**src/rtl/flash_reader_pkg.sv**
```systemverilog
// flash_reader_pkg: constants shared by flash_reader and flash_reg_poll.
//   - register select codes of the SPI flash register interface
//   - flash read opcodes
//   - sequencer state encoding
package flash_reader_pkg;

  localparam logic [3:0] REG_SO_RDY = 4'd0;
  localparam logic [3:0] REG_SO_DAT = 4'd1;
  localparam logic [3:0] REG_SI_RDY = 4'd2;
  localparam logic [3:0] REG_SI_DAT = 4'd3;

  localparam logic [7:0] CMD_READ      = 8'h03;
  localparam logic [7:0] CMD_FAST_READ = 8'h0B;

  typedef enum logic [3:0] {
    ST_IDLE    = 4'd0,
    ST_TX_POLL = 4'd1,
    ST_TX_CHK  = 4'd2,
    ST_TX_WR   = 4'd3,
    ST_RX_POLL = 4'd4,
    ST_RX_CHK  = 4'd5,
    ST_RX_RD   = 4'd6,
    ST_RX_CAP  = 4'd7,
    ST_OUT     = 4'd8,
    ST_FIN     = 4'd9
  } state_e;

endpackage

```
**src/rtl/flash_reg_poll.sv**
```systemverilog
// flash_reg_poll: ready-poll helper shared by the TX and RX wait phases.
// Issues the status read (SO_RDY or SI_RDY by sel_rx_i), evaluates the read
// data in the following check cycle and counts failed polls of the current
// wait, flagging a timeout on the POLL_LIMIT-th consecutive failure.
// Ports:
//   clk_i, rst_ni  clock, async active-low reset
//   clr_i          clear the failed-poll counter (sequencer idle)
//   issue_i        poll read cycle
//   check_i        cycle in which rdata_i holds the poll result
//   sel_rx_i       0: poll SO_RDY, 1: poll SI_RDY
//   rdata_i        register read data
//   en_o, addr_o   poll read strobe and register select
//   ready_o        poll succeeded (check cycle, nonzero data)
//   timeout_o      poll failed for the POLL_LIMIT-th time in a row
module flash_reg_poll
  import flash_reader_pkg::*;
#(
  parameter int WIDTH      = 8,
  parameter int POLL_LIMIT = 1023
) (
  input  logic             clk_i,
  input  logic             rst_ni,
  input  logic             clr_i,
  input  logic             issue_i,
  input  logic             check_i,
  input  logic             sel_rx_i,
  input  logic [WIDTH-1:0] rdata_i,
  output logic             en_o,
  output logic [3:0]       addr_o,
  output logic             ready_o,
  output logic             timeout_o
);

  localparam int CW = $clog2(POLL_LIMIT + 1);

  logic [CW-1:0] cnt_q, cnt_d;
  logic          fail;

  assign en_o      = issue_i;
  assign addr_o    = sel_rx_i ? REG_SI_RDY : REG_SO_RDY;
  assign ready_o   = check_i && (rdata_i != '0);
  assign fail      = check_i && (rdata_i == '0);
  assign timeout_o = fail && (cnt_q == CW'(POLL_LIMIT - 1));

  always_comb begin
    cnt_d = cnt_q;
    if (clr_i || ready_o || timeout_o) begin
      cnt_d = '0;
    end else if (fail) begin
      cnt_d = cnt_q + 1'b1;
    end
  end

  always_ff @(posedge clk_i or negedge rst_ni) begin
    if (!rst_ni) begin
      cnt_q <= '0;
    end else begin
      cnt_q <= cnt_d;
    end
  end

endmodule

```
**src/rtl/flash_reader.sv**
```systemverilog
// flash_reader: turns "read i_len bytes at flash address i_faddr" into
// register-level traffic on the SPI flash register interface and streams
// the payload bytes out over a valid/ready handshake.
// Per byte: poll SO_RDY, write SO_DAT, poll SI_RDY, read SI_DAT, capture.
// Header bytes (opcode + address [+ dummy]) are echoed back and discarded.
// Optional build macro: FLASH_READER_FAST_EN selects fast read (0x0B plus
// one dummy byte); otherwise plain read (0x03).
// Ports:
//   i_clk, i_rst_n            clock, async active-low reset
//   i_start, i_faddr, i_len   request (sampled in IDLE only)
//   o_busy, o_done, o_err     status; o_err is a poll timeout flag
//   o_valid, o_byte, i_ready  payload stream
//   o_reg_*, i_reg_rdata      register bus master port
module flash_reader
  import flash_reader_pkg::*;
#(
  parameter int WIDTH      = 8,
  parameter int LEN_W      = 8,
  parameter int POLL_LIMIT = 1023
) (
  input  logic             i_clk,
  input  logic             i_rst_n,
  input  logic             i_start,
  input  logic [23:0]      i_faddr,
  input  logic [LEN_W-1:0] i_len,
  output logic             o_busy,
  output logic             o_done,
  output logic             o_err,
  output logic             o_valid,
  output logic [WIDTH-1:0] o_byte,
  input  logic             i_ready,
  output logic             o_reg_en,
  output logic             o_reg_wr,
  output logic [3:0]       o_reg_addr,
  output logic [WIDTH-1:0] o_reg_wdata,
  input  logic [WIDTH-1:0] i_reg_rdata
);

`ifdef FLASH_READER_FAST_EN
  localparam int               HDR    = 5;
  localparam logic [WIDTH-1:0] OPCODE = WIDTH'(CMD_FAST_READ);
`else
  localparam int               HDR    = 4;
  localparam logic [WIDTH-1:0] OPCODE = WIDTH'(CMD_READ);
`endif

  // Index spans header plus a full-scale length without wrapping.
  localparam int IW = LEN_W + 3;

  state_e           state_q, state_d;
  logic [IW-1:0]    idx_q, idx_d;
  logic [LEN_W-1:0] len_q, len_d;
  logic [23:0]      faddr_q, faddr_d;
  logic             err_q, err_d;
  logic [WIDTH-1:0] byte_q, byte_d;

  logic             poll_en, poll_ready, poll_timeout;
  logic [3:0]       poll_addr;
  logic             discard, is_last, advance;
  logic [WIDTH-1:0] cur_byte;

  flash_reg_poll #(
    .WIDTH      (WIDTH),
    .POLL_LIMIT (POLL_LIMIT)
  ) u_poll (
    .clk_i     (i_clk),
    .rst_ni    (i_rst_n),
    .clr_i     (state_q == ST_IDLE),
    .issue_i   ((state_q == ST_TX_POLL) || (state_q == ST_RX_POLL)),
    .check_i   ((state_q == ST_TX_CHK) || (state_q == ST_RX_CHK)),
    .sel_rx_i  ((state_q == ST_RX_POLL) || (state_q == ST_RX_CHK)),
    .rdata_i   (i_reg_rdata),
    .en_o      (poll_en),
    .addr_o    (poll_addr),
    .ready_o   (poll_ready),
    .timeout_o (poll_timeout)
  );

  assign discard = idx_q < IW'(HDR);
  assign is_last = idx_q == (IW'(len_q) + IW'(HDR - 1));

  // Transmit byte for the current index; payload phase clocks out zeros.
  always_comb begin
    cur_byte = '0;
    case (idx_q)
      IW'(0):  cur_byte = OPCODE;
      IW'(1):  cur_byte = WIDTH'(faddr_q[23:16]);
      IW'(2):  cur_byte = WIDTH'(faddr_q[15:8]);
      IW'(3):  cur_byte = WIDTH'(faddr_q[7:0]);
      default: cur_byte = '0;
    endcase
  end

  always_comb begin
    state_d = state_q;
    idx_d   = idx_q;
    len_d   = len_q;
    faddr_d = faddr_q;
    err_d   = err_q;
    byte_d  = byte_q;
    advance = 1'b0;
    case (state_q)
      ST_IDLE: begin
        if (i_start) begin
          err_d = 1'b0;
          if (i_len == '0) begin
            state_d = ST_FIN;
          end else begin
            len_d   = i_len;
            faddr_d = i_faddr;
            idx_d   = '0;
            state_d = ST_TX_POLL;
          end
        end
      end
      ST_TX_POLL: state_d = ST_TX_CHK;
      ST_TX_CHK: begin
        if (poll_timeout) begin
          err_d   = 1'b1;
          state_d = ST_FIN;
        end else if (poll_ready) begin
          state_d = ST_TX_WR;
        end else begin
          state_d = ST_TX_POLL;
        end
      end
      ST_TX_WR:   state_d = ST_RX_POLL;
      ST_RX_POLL: state_d = ST_RX_CHK;
      ST_RX_CHK: begin
        if (poll_timeout) begin
          err_d   = 1'b1;
          state_d = ST_FIN;
        end else if (poll_ready) begin
          state_d = ST_RX_RD;
        end else begin
          state_d = ST_RX_POLL;
        end
      end
      ST_RX_RD: state_d = ST_RX_CAP;
      ST_RX_CAP: begin
        if (discard) begin
          advance = 1'b1;
        end else begin
          byte_d  = i_reg_rdata;
          state_d = ST_OUT;
        end
      end
      ST_OUT:   advance = i_ready;
      ST_FIN:   state_d = ST_IDLE;
      default:  state_d = ST_IDLE;
    endcase
    if (advance) begin
      if (is_last) begin
        state_d = ST_FIN;
      end else begin
        idx_d   = idx_q + 1'b1;
        state_d = ST_TX_POLL;
      end
    end
  end

  always_ff @(posedge i_clk or negedge i_rst_n) begin
    if (!i_rst_n) begin
      state_q <= ST_IDLE;
      idx_q   <= '0;
      len_q   <= '0;
      faddr_q <= '0;
      err_q   <= 1'b0;
      byte_q  <= '0;
    end else begin
      state_q <= state_d;
      idx_q   <= idx_d;
      len_q   <= len_d;
      faddr_q <= faddr_d;
      err_q   <= err_d;
      byte_q  <= byte_d;
    end
  end

  assign o_busy      = !((state_q == ST_IDLE) || (state_q == ST_FIN));
  assign o_done      = state_q == ST_FIN;
  assign o_err       = err_q;
  assign o_valid     = state_q == ST_OUT;
  assign o_byte      = byte_q;
  assign o_reg_wr    = state_q == ST_TX_WR;
  assign o_reg_en    = poll_en || (state_q == ST_TX_WR) || (state_q == ST_RX_RD);
  assign o_reg_wdata = (state_q == ST_TX_WR) ? cur_byte : '0;

  always_comb begin
    o_reg_addr = 4'd0;
    if (poll_en) begin
      o_reg_addr = poll_addr;
    end else if (state_q == ST_TX_WR) begin
      o_reg_addr = REG_SO_DAT;
    end else if (state_q == ST_RX_RD) begin
      o_reg_addr = REG_SI_DAT;
    end
  end

endmodule

```
**config.mk**
```make
export PLATFORM = ihp-sg13g2
export DESIGN_NAME = flash_reader
export DESIGN_NICKNAME = d
export VERILOG_FILES = /design/src/rtl/flash_reader_pkg.sv /design/src/rtl/flash_reg_poll.sv /design/src/rtl/flash_reader.sv
export SDC_FILE = /design/constraint.sdc
export NUM_CORES = 1
export LEC_CHECK = 0
export CAP_MARGIN = 20
export CORE_MARGIN = 17
export CORE_UTILIZATION = 40
export DETAILED_ROUTE_END_ITERATION = 12
export DONT_BUFFER_PORTS = 1
export GPL_TIMING_DRIVEN = 0
export HOLD_SLACK_MARGIN = 0.1
export SLEW_MARGIN = 25
export SYNTH_ARGS = -nofsm -noshare
export SYNTH_HDL_FRONTEND = slang
export SYNTH_SLANG_ARGS = --single-unit
```
**constraint.sdc**
```tcl
create_clock -name i_clk -period 2.8 [get_ports i_clk]
set_input_delay 0.42 -clock i_clk [delete_from_list [all_inputs] [get_ports i_clk]]
set_output_delay 0.42 -clock i_clk [all_outputs]
set_load 0.1 [all_outputs]
```
---- Yosys cells after proc, flatten, opt, wreduce, memory -nomap -nowiden ----
Cells that the tools add are included.
cells by class
  add/sub/neg operators ................... 3
  multipliers ............................. 0
  divide/modulo/power cells ............... 0
  $lt $le $gt $ge ......................... 1
  equality and inequality tests ........... 19
  shift-type cells ........................ 0
  mux-type cells .......................... 28
  bitwise operators ....................... 2
  reductions and logical operators ........ 24
operators with widths
  operator                                                                       count
  11-bit two-way mux                                                             5
  4-bit one-hot mux with 9 select lines                                          1
  4-bit two-way mux                                                              8
  8-bit one-hot mux with 4 select lines                                          1
  11-bit by 2-bit == test with 1-bit output, second input constant               2
  10-bit two-way mux                                                             2
  4-bit by 3-bit == test with 1-bit output, second input constant                4
  8-bit zero test                                                                2
  11-bit by 1-bit adder with 11-bit output, second input constant                1
  11-bit by 1-bit == test with 1-bit output, second input constant               1
  11-bit by 9-bit == test with 1-bit output                                      1
  11-bit zero test                                                               1
  11-bit by 3-bit less-than comparator with 1-bit output, second input constant  1
  10-bit by 1-bit adder with 10-bit output, second input constant                1
  10-bit == test, second input constant                                          1
  2-bit two-way mux                                                              5
  8-bit by 2-bit adder with 9-bit output, second input constant                  1
  3-bit AND reduction                                                            3
  4-bit by 2-bit == test with 1-bit output, second input constant                2
  4-bit == test, second input constant                                           2
  1-bit logical OR                                                               8
  8-bit two-way mux                                                              1
  8-bit nonzero test                                                             1
  3-bit != test, second input constant                                           2
  other kinds (12)                                                               20
word-level totals
  bits in registers ....................... 66
  bits in latches ......................... 0
  bits in writable memories ............... 0
  ROM bits ................................ 0
  word-level logic and storage cells ...... 84
  memories ................................ 0

---- Depth between registers and ports, before layout ----
Gate-level depths: netlist (run 1).
  depth in word-level cells ............... 7
  gate-level depth with buffers ........... 9

---- By module ----
A second synthesis (run 1) with hierarchy kept.
unflattened totals
  cell total of the unflattened synthesis .. 384
  area, all modules ....................... 6752.9 µm²
modules (own cells, without submodules)
  module          instances  cells each  area an instance (µm²)  sequential area each (µm²)
  flash_reader    1          296         5506.4                  2743.4
  flash_reg_poll  1          88          1246.5                  489.9

---- Worst setup path after synthesis (run 1) ----
Ideal clock, no wire load.
  kind .................................... register -> output
  from .................................... reg state_q[1]
  to ...................................... out o_reg_wdata[0]
  arrival ................................. 2.363 ns
  required time ........................... 2.380 ns
  path slack .............................. 0.017 ns
  stages on the path, launching flop included .. 6
  path through ............................ dfrbpq_1 > buf_1 > nand3_1 > nor2_1 > nand2_1 > a221oi_1
between the ends
  cells in the longest elaborated chain, start to end .. 2
ends and longest elaborated chain
  element                                   RTL line             text
  from (decl)                               flash_reader.sv:50   state_e state_q, state_d;
  from (signal assigned)                    flash_reader.sv:171  state_q <= state_d;
  4-bit by 2-bit == test with 1-bit output  n/a
  named net o_reg_wr                        flash_reader.sv:33   output logic o_reg_wr,
  8-bit two-way mux                         flash_reader.sv:187  assign o_reg_wdata = (state_q == ST_TX_WR) ? cur_byte : '0;
  to (decl)                                 flash_reader.sv:35   output logic [WIDTH-1:0] o_reg_wdata,
The timed path passes the listed nets, and every way through them passes these cells.

---- Worst setup path in the final report (run 1) ----
  from .................................... reg state_q[0]
  to ...................................... out o_reg_wdata[1]
Same word-level chain as after synthesis.

==> flow_summary_export.csv, run 1 <==
group,metric,value,unit
timing,report.final.slew_viol_count,0,
global_routing,grt_pass1_vias,2671,
yosys,synthFlopType,"dfrbpq_1",
timing,finalClockSkew,0.00575,ns
die,row_count,32,
power_and_ir_drop,irDropWorstVdd,22.4,mV
timing,drv_fanout,1,
critical_path,worstSetupEndpoint,"o_reg_wdata[1]",
timing,setup_viol,0,
timing,fin_crit,2.67,ns
critical_path,crit_type,"flip-flop to output port",
critical_path,end_kind,"output port",
die,num_io_pins,70,
timing,slew_headroom,46.1,%
power_and_ir_drop,power.density,579,mW/mm2
drt,routed_wl,11300,um
global_routing,grt_use_total,6.27,%
yosys,synth_most_common_cell,"dfrbpq_1",
critical_path,startpoint,"state_q[0]",
drt,wl_metal4,173,um
global_routing,grt-ovfl-total,0,
clock_network,cts-hold-fix-buffers,0,
run,cap_violations,0,
critical_path,reg2reg_depth,6,
die,taps,0,
yosys,yosysSeqAreaShare,51.1,%
critical_path,cp.arrival,2.25,ns
yosys,synth_comb_area_leader,"simple AND/OR/NAND/NOR gates",
yosys,yosysUniqueCellTypes,35,
placement,hpwl,8610,um
timing,worst_pin_slew,1.35,ns
drt,first_pass_iters,4,
global_routing,grt_pass1_wl,17900,um
critical_path,critical_path.top_delay_family,"compound AO/OA/AOI/OAI gates",
critical_path,crit_slowest_cell,"a221oi_1",
drt,top_layer_used,"Metal4",
critical_path,r2r_slack,1.02,ns
timing,fmax,0.374,GHz
worst_hold_path,hold_path.class,"input port to flip-flop",
yosys,synth_area_leader_cell,"dfrbpq_1",
critical_path,cp_num_buf_inv,1,
drt,metal3_length,5340,um
finish,synthToLayoutAreaGrowth,10.0,%
timing,rsz0062_at_grt,"false",
yosys,yosys.area.top_type_share,51.1,%
die,dieArea,0.0255,mm2
critical_path,cp_max_fo,8,
yosys,ys_warn_count,1,
clock_network,clk_latency,0.33,ns
drt,viasPerCell,6.46,
critical_path,slowest_delay,0.89,ns
placement,dpl_cell_area,0.00644,mm2
yosys,synth_area,0.00633,mm2
critical_path,r2r_end,"state_q[3]",
critical_path,cp.required,2.38,ns
clock_network,tritoncts,"built",
yosys,synth_area_per_cell,18.5,um2
die,start_util,41.8,%
yosys,synth_commonest_cells,"dfrbpq_1 (66), mux2_1 (49), nor2_1 (33)",
yosys,synth_area_leaders,"dfrbpq_1 (51%), mux2_1 (14%), nor2_1 (3.8%), o21ai_1 (2.4%), nand2_1 (2.1%)",
die,core_area,0.0152,mm2
placement,port_buffers,0,
global_routing,grt_max_degree,67,
clock_network,clockBufferDepth,2,
placement,place_congestion,0.548,
clock_network,root_buffer,"buf_4",
yosys,synth_seq_cells,66,
critical_path,cp-start-kind,"flip-flop",
timing,hold_viol_final,0,
drt,routedWlPerCell,29.1,um
critical_path,crit_chain,"buf_8, nand3_1, nor2_2, nand2_2, a221oi_1",
yosys,syn_inst,343,
yosys,synth-simple-area-share,19.1,%
status,violations,"max-fanout violations",
placement,place_ws,-0.483,ns
finish,fin_util,46.0,%
finish,fillers,889,
timing,setup_slack,0.127,ns
finish,design_area,0.00697,mm2
drt,drt_iter0_markers,130,
drt,vias,2512,
finish,antenna_cells,0,
drt,wl_metal2,5790,um
clock_network,cts_buffers,17,
clock_network,cts.sinks,66,
die,die_x,160,um
yosys,synthXorXnorAreaFrac,3.21,%
critical_path,worstReg2RegStart,"state_q[3]",
status,status,"finished, violations left",
finish,final_nets,421,
critical_path,crit_cells,5,
finish,drive_gt1_share,10.3,%
die,fp.dieH,160,um
clock_network,htreeDepth,4,
yosys,synth.area.mux_share,14.0,%
global_routing,antenna_found_initial,0,
drt,drc,0,
timing,fin_crit_sh,95.5,%
yosys,synth_compound_area_share,7.68,%
clock_network,clk_pin_slew,0.03,ns
drt,ant_nets,0,
power_and_ir_drop,power_leakage,550,nW
-- area by class of cell --
cell class,instances,area (um2),area share [%]
plain buffers,13,156,2.24
clock buffers,17,392,5.63
clock inverters,14,76.2,1.09
inverters,20,111,1.59
multi-input cells,240,2810,40.3
flip-flops and latches,66,3240,46.5
tie cells,2,14.5,0.208
repair buffers,17,172,2.47
-- metal layers --
| metal | up-vias | track usage [%] |
|---|---|---|
| Metal2 | 1148 | 15.1 |
| Metal5 | - | 0 |
| Metal1 | 1331 | - |
| Metal3 | 33 | 10.5 |
| Metal4 | 0 | 0.0177 |
-- worst min-delay path by stage --
stage | start | end | cells after the start
floorplan | faddr_q[16] | faddr_q[16] | 2
global placement | faddr_q[17] | faddr_q[17] | 2
detailed placement | faddr_q[17] | faddr_q[17] | 2
CTS | i_start | o_err | 1
global route | i_start | o_err | 1
finish | i_start | o_err | 1
-- per-stage QoR --
stage	total power (W)	setup TNS (ns)	hold WS [ns]	std cells
6_report	0.00403	0	0.185	389
5_1_grt	0.00423	0	0.167	389
2_1_floorplan	0.00305	0	0.279	344
3_3_place_gp	0.00323	-2.12	0.299	344
4_1_cts	0.00404	0	0.168	391
3_5_place_dp	0.00329	-2.65	0.302	358
-- where the power goes --
group / switching [W] / total, W / internal [W]
registers: 0.000371 / 0.00214 / 0.00177
clock network: 0.000279 / 0.000725 / 0.000445
logic: 0.000661 / 0.00117 / 0.000506
total: 0.00131 / 0.00403 / 0.00272
-- sequential cells by signal (all words and copies together) (netlist names) --
name          count
idx_q            11
o_err             1
state_q           4
faddr_q          24
o_byte            8
len_q             8
u_poll.cnt_q     10
-- repair_timing --
item,4_1_cts,5_1_grt
resized for setup,6,10
pin swaps,3,3
setup endpoints to repair,9,8
setup buffers,2,1
-- cell families (layout without fill, tap and decap cells) --
group,after synthesis,in the layout
flops,66,66
mux,49,49
xor+xnor,14,14
compound gates,47,47
buf+inv,36,81
other cells,1,2
simple gates,130,130
-- layout by cell type, fill, tap and decap left out, types with 2 or more instances in the layout --
cell and instances:
and2_1 13, or2_1 4, o21ai_1 17, xor2_1 8, nor2b_1 4, nand2b_1 9
nor2_1 31, nand3b_1 4, and3_1 2, nand3_1 12, or4_1 2, nor4_2 3
buf_2 4, a21oi_1 11, dfrbpq_1 64, nor4_1 8, nor2_2 2, inv_1 33
tielo 2, dfrbpq_2 2, buf_1 21, nor3_1 7, a21o_1 4, or3_1 3
xnor2_1 6, nand4_1 2, nor3_2 3, buf_8 20, nand2_2 2, nand2_1 17
mux2_1 49, a221oi_1 5, a22oi_1 10
(Power assumes the default switching activity.)
==> run 2, diff against run 1 <==
- CORE_MARGIN: 17 -> 20
- clock period: 2.8 -> 3.25 ns (I/O delays scaled with it)
==> flow_summary_export.csv, run 2 (synthesized netlist as in run 1, its figures left out) <==
group,metric,value,unit
drt,routedWlPerCell,29.6,um
worst_hold_path,min_from,"i_start",
placement,hpwl,8750,um
timing,finalClockSkew,0.00483,ns
finish,multi_input_area,0.00280,mm2
global_routing,grt_pass1_vias,2613,
finish,final_common_cell,"dfrbpq_1",
global_routing,grt_use_total,5.56,%
critical_path,worstReg2RegStart,"state_q[2]",
die,row_count,32,
finish,largestRegisters,"faddr_q: 24 flops, idx_q: 11 flops, u_poll.cnt_q: 10 flops",
critical_path,crit_chain,"buf_1, buf_1, nand3_1, nor2_2, nand2_2, a221oi_1",
timing,slew_headroom,46.0,%
timing,rsz0062_at_grt,"false",
critical_path,cp.required,2.76,ns
drt,vias,2491,
finish,fillers,908,
clock_network,tritoncts,"built",
timing,fin_crit,3.05,ns
finish,drive_gt1_share,9.00,%
finish,synthToLayoutAreaGrowth,9.34,%
die,core_area,0.0152,mm2
die,num_io_pins,70,
clock_network,cts.sinks,66,
timing,setup_slack,0.203,ns
status,violations,"max-fanout violations",
critical_path,reg2reg_depth,10,
power_and_ir_drop,power.density,498,mW/mm2
global_routing,grt_max_degree,67,
run,cap_violations,0,
finish,antenna_cells,0,
critical_path,r2r_end,"len_q[0]",
placement,port_buffers,0,
timing,drv_fanout,1,
critical_path,critical_path.top_delay_family,"compound AO/OA/AOI/OAI gates",
critical_path,cp-start-kind,"flip-flop",
clock_network,root_buffer,"buf_4",
status,status,"finished, violations left",
drt,routed_wl,11500,um
critical_path,r2r_slack,1.44,ns
timing,setup_viol,0,
finish,largest_register,"faddr_q",
critical_path,end_kind,"output port",
clock_network,htreeDepth,4,
worst_hold_path,whs_endpoint,"o_err",
critical_path,cp_num_buf_inv,2,
critical_path,crit_slowest_cell,"a221oi_1",
timing,fin_crit_sh,93.8,%
global_routing,grt_pass1_wl,17200,um
die,fp.dieH,166,um
critical_path,cp.arrival,2.56,ns
timing,report.final.slew_viol_count,0,
die,start_util,41.8,%
die,dieArea,0.0275,mm2
drt,drc,0,
placement,dpl_cell_area,0.00644,mm2
critical_path,crit_type,"flip-flop to output port",
finish,layout_common_cells,"dfrbpq_1 (66), mux2_1 (49), inv_1 (34), nor2_1 (32), buf_1 (22)",
drt,first_pass_iters,4,
placement,place_inst,358,
critical_path,cpMostUsedCell,"buf_1",
finish,finalNonFillerCells,389,
global_routing,grt-ovfl-total,0,
finish,final_nets,421,
critical_path,cp_max_fo,8,
die,die_x,166,um
finish,largest_reg_flops,24,
worst_hold_path,hold_path.class,"input port to flip-flop",
power_and_ir_drop,irDropWorstVdd,13.3,mV
placement,place_ws,-0.113,ns
placement,place_congestion,0.560,
finish,design_area,0.00692,mm2
timing,worst_pin_slew,1.35,ns
drt,viasPerCell,6.40,
worst_hold_path,min_path_cells,1,
drt,drt_iter0_markers,91,
die,taps,0,
drt,wl_metal2,5730,um
clock_network,clockBufferDepth,2,
clock_network,clk_latency,0.33,ns
global_routing,antenna_found_initial,0,
clock_network,clk_pin_slew,0.03,ns
finish,fin_util,45.7,%
finish,final-seq-area,0.00323,mm2
critical_path,slowest_delay,0.93,ns
timing,hold_viol_final,0,
timing,fin_hold_ws,0.246,ns
timing,fmax,0.328,GHz
drt,ant_nets,0,
drt,wl_metal4,197,um
clock_network,cts_buffers,17,
drt,metal3_length,5600,um
power_and_ir_drop,power_leakage,549,nW
-- run 2: changes by cell type in the layout (fill, tap and decap cells not counted) --
cell	change
buf_4	+2
buf_8	-3
dfrbpq_1	+2
buf_1	+1
inv_1	+1
inv_2	-1
dfrbpq_2	-2
nor2_2	-1
nor2_1	+1
-- run 2: how the worst max path moves through the flow --
stage	slack, ns	from	depth (start not counted)	endpoint
6_report	0.20	state_q[1]	6	o_reg_wdata[1]
5_1_grt	0.03	state_q[1]	6	o_reg_wdata[0]
4_1_cts	0.005	state_q[1]	6	o_reg_wdata[1]
3_5_place_dp	-0.11	state_q[1]	6	o_reg_wdata[1]
3_3_place_gp	-0.03	state_q[1]	5	o_reg_wdata[1]
2_1_floorplan	0.40	state_q[1]	5	o_reg_wdata[0]
-- run 2: worst reg2reg max path, stage delays in order, from the launching register on --
cell      delay [ns]
dfrbpq_1        0.17
buf_4           0.07
buf_1           0.14
or2_1           0.18
nor3_1          0.22
nand3_1         0.13
buf_2           0.11
buf_1           0.16
buf_2           0.14
buf_1           0.20
mux2_1          0.18
-- run 2: final cells by class --
cell class                      count  share of cell area (%)
Sequential cell                    66                    46.7
Clock inverter                     14                    1.10
Tie cell                            2                   0.210
Timing Repair Buffer               14                    1.47
Inverter                           20                    1.57
Clock buffer                       17                    5.66
Buffer                             16                    2.78
Multi-Input combinational cell    240                    40.5
-- run 2: power by group --
part | switching [W] | internal (W)
combinational | 0.000578 | 0.000417
sequential | 0.000309 | 0.00152
clock | 0.000240 | 0.000383
total | 0.00113 | 0.00232
-- run 2: stage by stage --
stage               setup TNS [ns]  total power (W)
finish                           0          0.00345
floorplan                        0          0.00263
detailed placement          -0.221          0.00283
CTS                              0          0.00347
global route                     0          0.00360
global placement           -0.0608          0.00278
-- run 2: routing by layer --
metal	up-vias	part of all wire (%)	track usage (%)
Metal5	-	0	0
Metal4	0	1.7	0
Metal3	37	49	10.0
Metal2	1124	50	12.5
Metal1	1330	-	-
-- run 2: what timing repair did --
| action | in CTS | in global routing |
|---|---|---|
| hold buffers | 0 | 0 |
| gates resized for setup | 2 | 1 |
| setup buffers | 0 | 0 |
| setup endpoints to repair | 8 | 2 |
| hold endpoints to repair | 0 | 0 |
==> run 3, diff against run 2 <==
- CAP_MARGIN: 20 -> 15
- CTS_BUF_LIST: not set -> sg13g2_buf_2
==> flow_summary_export.csv, run 3 (synthesized netlist as in run 1, its figures left out) <==
group,metric,value,unit
status,status,"finished, violations left",
status,violations,"max-fanout violations",
timing,setup_slack,0.341,ns
finish,final_nets,425,
timing,finalClockSkew,0.00731,ns
drt,metal3_length,5670,um
placement,place_inst,358,
placement,place_congestion,0.560,
finish,multi_input_area,0.00280,mm2
drt,wl_metal2,5600,um
timing,report.final.slew_viol_count,0,
critical_path,critical_path.top_delay_family,"compound AO/OA/AOI/OAI gates",
drt,wl_metal4,230,um
critical_path,crit_cells,8,
worst_hold_path,whs_endpoint,"o_err",
drt,drt_iter0_markers,82,
timing,worst_pin_slew,1.35,ns
critical_path,worstReg2RegStart,"state_q[2]",
power_and_ir_drop,pwr-share-seq,58.0,%
critical_path,crit_chain,"buf_4, buf_1, inv_1, nand3_1, nor2_2, nand2_2, buf_4, a221oi_1",
drt,routedWlPerCell,29.2,um
die,dieArea,0.0275,mm2
timing,setup_viol,0,
timing,drv_fanout,1,
finish,largestRegisters,"faddr_q: 24 flops, idx_q: 11 flops, u_poll.cnt_q: 10 flops",
worst_hold_path,min_from,"i_start",
critical_path,reg2reg_depth,10,
clock_network,root_buffer,"buf_2",
drt,ant_nets,0,
global_routing,grt_pass1_vias,2610,
die,fp.dieH,166,um
die,start_util,41.8,%
timing,hold_viol_final,0,
die,die_x,166,um
critical_path,cpMostUsedCell,"buf_4",
timing,fin_crit,2.91,ns
die,taps,0,
critical_path,cp_max_fo,8,
worst_hold_path,hold_path.class,"input port to flip-flop",
critical_path,cp-start-kind,"flip-flop",
finish,final_common_cell,"dfrbpq_1",
critical_path,crit_type,"flip-flop to output port",
drt,first_pass_iters,4,
power_and_ir_drop,power.density,467,mW/mm2
drt,drc,0,
power_and_ir_drop,clkPwrFrac,9.9,%
clock_network,htreeDepth,4,
placement,place_ws,-0.113,ns
finish,finalNonFillerCells,393,
finish,largest_register,"faddr_q",
critical_path,r2r_end,"faddr_q[22]",
timing,fin_crit_sh,89.5,%
clock_network,tritoncts,"built",
finish,drive_gt1_share,9.16,%
die,row_count,32,
power_and_ir_drop,power_leakage,551,nW
critical_path,startpoint,"state_q[2]",
critical_path,cp_num_buf_inv,4,
clock_network,cts_buffers,17,
clock_network,clk_pin_slew,0.06,ns
power_and_ir_drop,p_comb_share,32.1,%
drt,vias,2502,
timing,fmax,0.344,GHz
worst_hold_path,min_path_cells,1,
finish,fillers,938,
clock_network,cts.sinks,66,
timing,slew_headroom,46.0,%
die,num_io_pins,70,
finish,final-seq-area,0.00323,mm2
run,cap_violations,0,
power_and_ir_drop,intPower,0.00205,W
placement,port_buffers,0,
drt,routed_wl,11500,um
global_routing,grt_max_degree,67,
critical_path,r2r_slack,1.43,ns
clock_network,clk_latency,0.33,ns
finish,antenna_cells,0,
critical_path,end_kind,"output port",
clock_network,cts-hold-fix-buffers,0,
global_routing,grt-ovfl-total,0,
global_routing,antenna_found_initial,0,
critical_path,crit_slowest_cell,"a221oi_1",
critical_path,slowest_delay,0.84,ns
global_routing,grt_pass1_wl,17200,um
drt,viasPerCell,6.37,
critical_path,cp.required,2.76,ns
finish,layout_common_cells,"dfrbpq_1 (66), mux2_1 (49), inv_1 (34), nor2_1 (32), buf_1 (25)",
power_and_ir_drop,irDropWorstVdd,12.0,mV
global_routing,grt_use_total,5.62,%
die,core_area,0.0152,mm2
clock_network,clockBufferDepth,2,
critical_path,cp.arrival,2.42,ns
power_and_ir_drop,p_sw_share,34.6,%
timing,rsz0062_at_grt,"false",
power_and_ir_drop,p_switching,0.00109,W
placement,hpwl,8750,um
finish,largest_reg_flops,24,
finish,synthToLayoutAreaGrowth,6.16,%
run 3: worst max-delay path by stage:
stage	end	slack, ns
global placement	o_reg_wdata[1]	-0.03
floorplan	o_reg_wdata[0]	0.40
finish	o_reg_wdata[1]	0.34
CTS	o_reg_wdata[1]	0.14
detailed placement	o_reg_wdata[1]	-0.11
global route	o_reg_wdata[0]	0.13
run 3: final cells by class:
cell class              count  share of cell area [%]
clock inverters            14                    1.13
inverters                  20                    1.62
tie cells                   2                   0.216
multi-input cells         240                    41.7
repair buffers             18                    2.05
flip-flops and latches     66                    48.1
clock buffers              17                    2.29
plain buffers              16                    2.86
run 3: metrics by stage:
| stage | hold slack [ns] | power (W) | util, % | instance area (um2) | TNS, ns |
|---|---|---|---|---|---|
| after floorplan | 0.279 | 0.00263 | - | 6340 | 0 |
| after global placement | 0.296 | 0.00278 | 41.8 | 6340 | -0.0608 |
| after detailed placement | 0.305 | 0.00283 | 42.5 | 6440 | -0.221 |
| after CTS | 0.215 | 0.00315 | 44.1 | 6680 | 0 |
| after global routing | 0.169 | 0.00329 | 44.3 | 6720 | 0 |
| final | 0.239 | 0.00314 | 44.3 | 6720 | 0 |
run 3: repair_timing:
action	in CTS	in global routing
pin swaps	0	2
setup buffers	0	4
hold endpoints to repair	0	0
resized for setup	3	0
endpoints found under the setup margin	9	2
run 3: metal layers:
layer	global-route usage, %	vias up	share of wire (%)
Metal1	-	1333	-
Metal2	12.4	1129	49
Metal3	10.2	40	49
Metal4	0.114	0	2.0
Metal5	0	-	0
run 3: worst register-to-register path, stage by stage (launching register included):
cell,delay (ns)
dfrbpq_1,0.18
buf_4,0.07
buf_1,0.14
or2_1,0.18
nor3_1,0.22
nand3_1,0.13
buf_2,0.11
buf_1,0.16
buf_2,0.14
buf_1,0.20
mux2_1,0.18
run 3: power groups by stage:
stage / Clock [W] / Sequential, W / Combinational, W
finish: 0.000311 / 0.00182 / 0.00101
global route: 0.000355 / 0.00185 / 0.00109
CTS: 0.000323 / 0.00183 / 0.000999
detailed placement: 0 / 0.00184 / 0.000992
global placement: 0 / 0.00184 / 0.000943
floorplan: 0 / 0.00180 / 0.000833
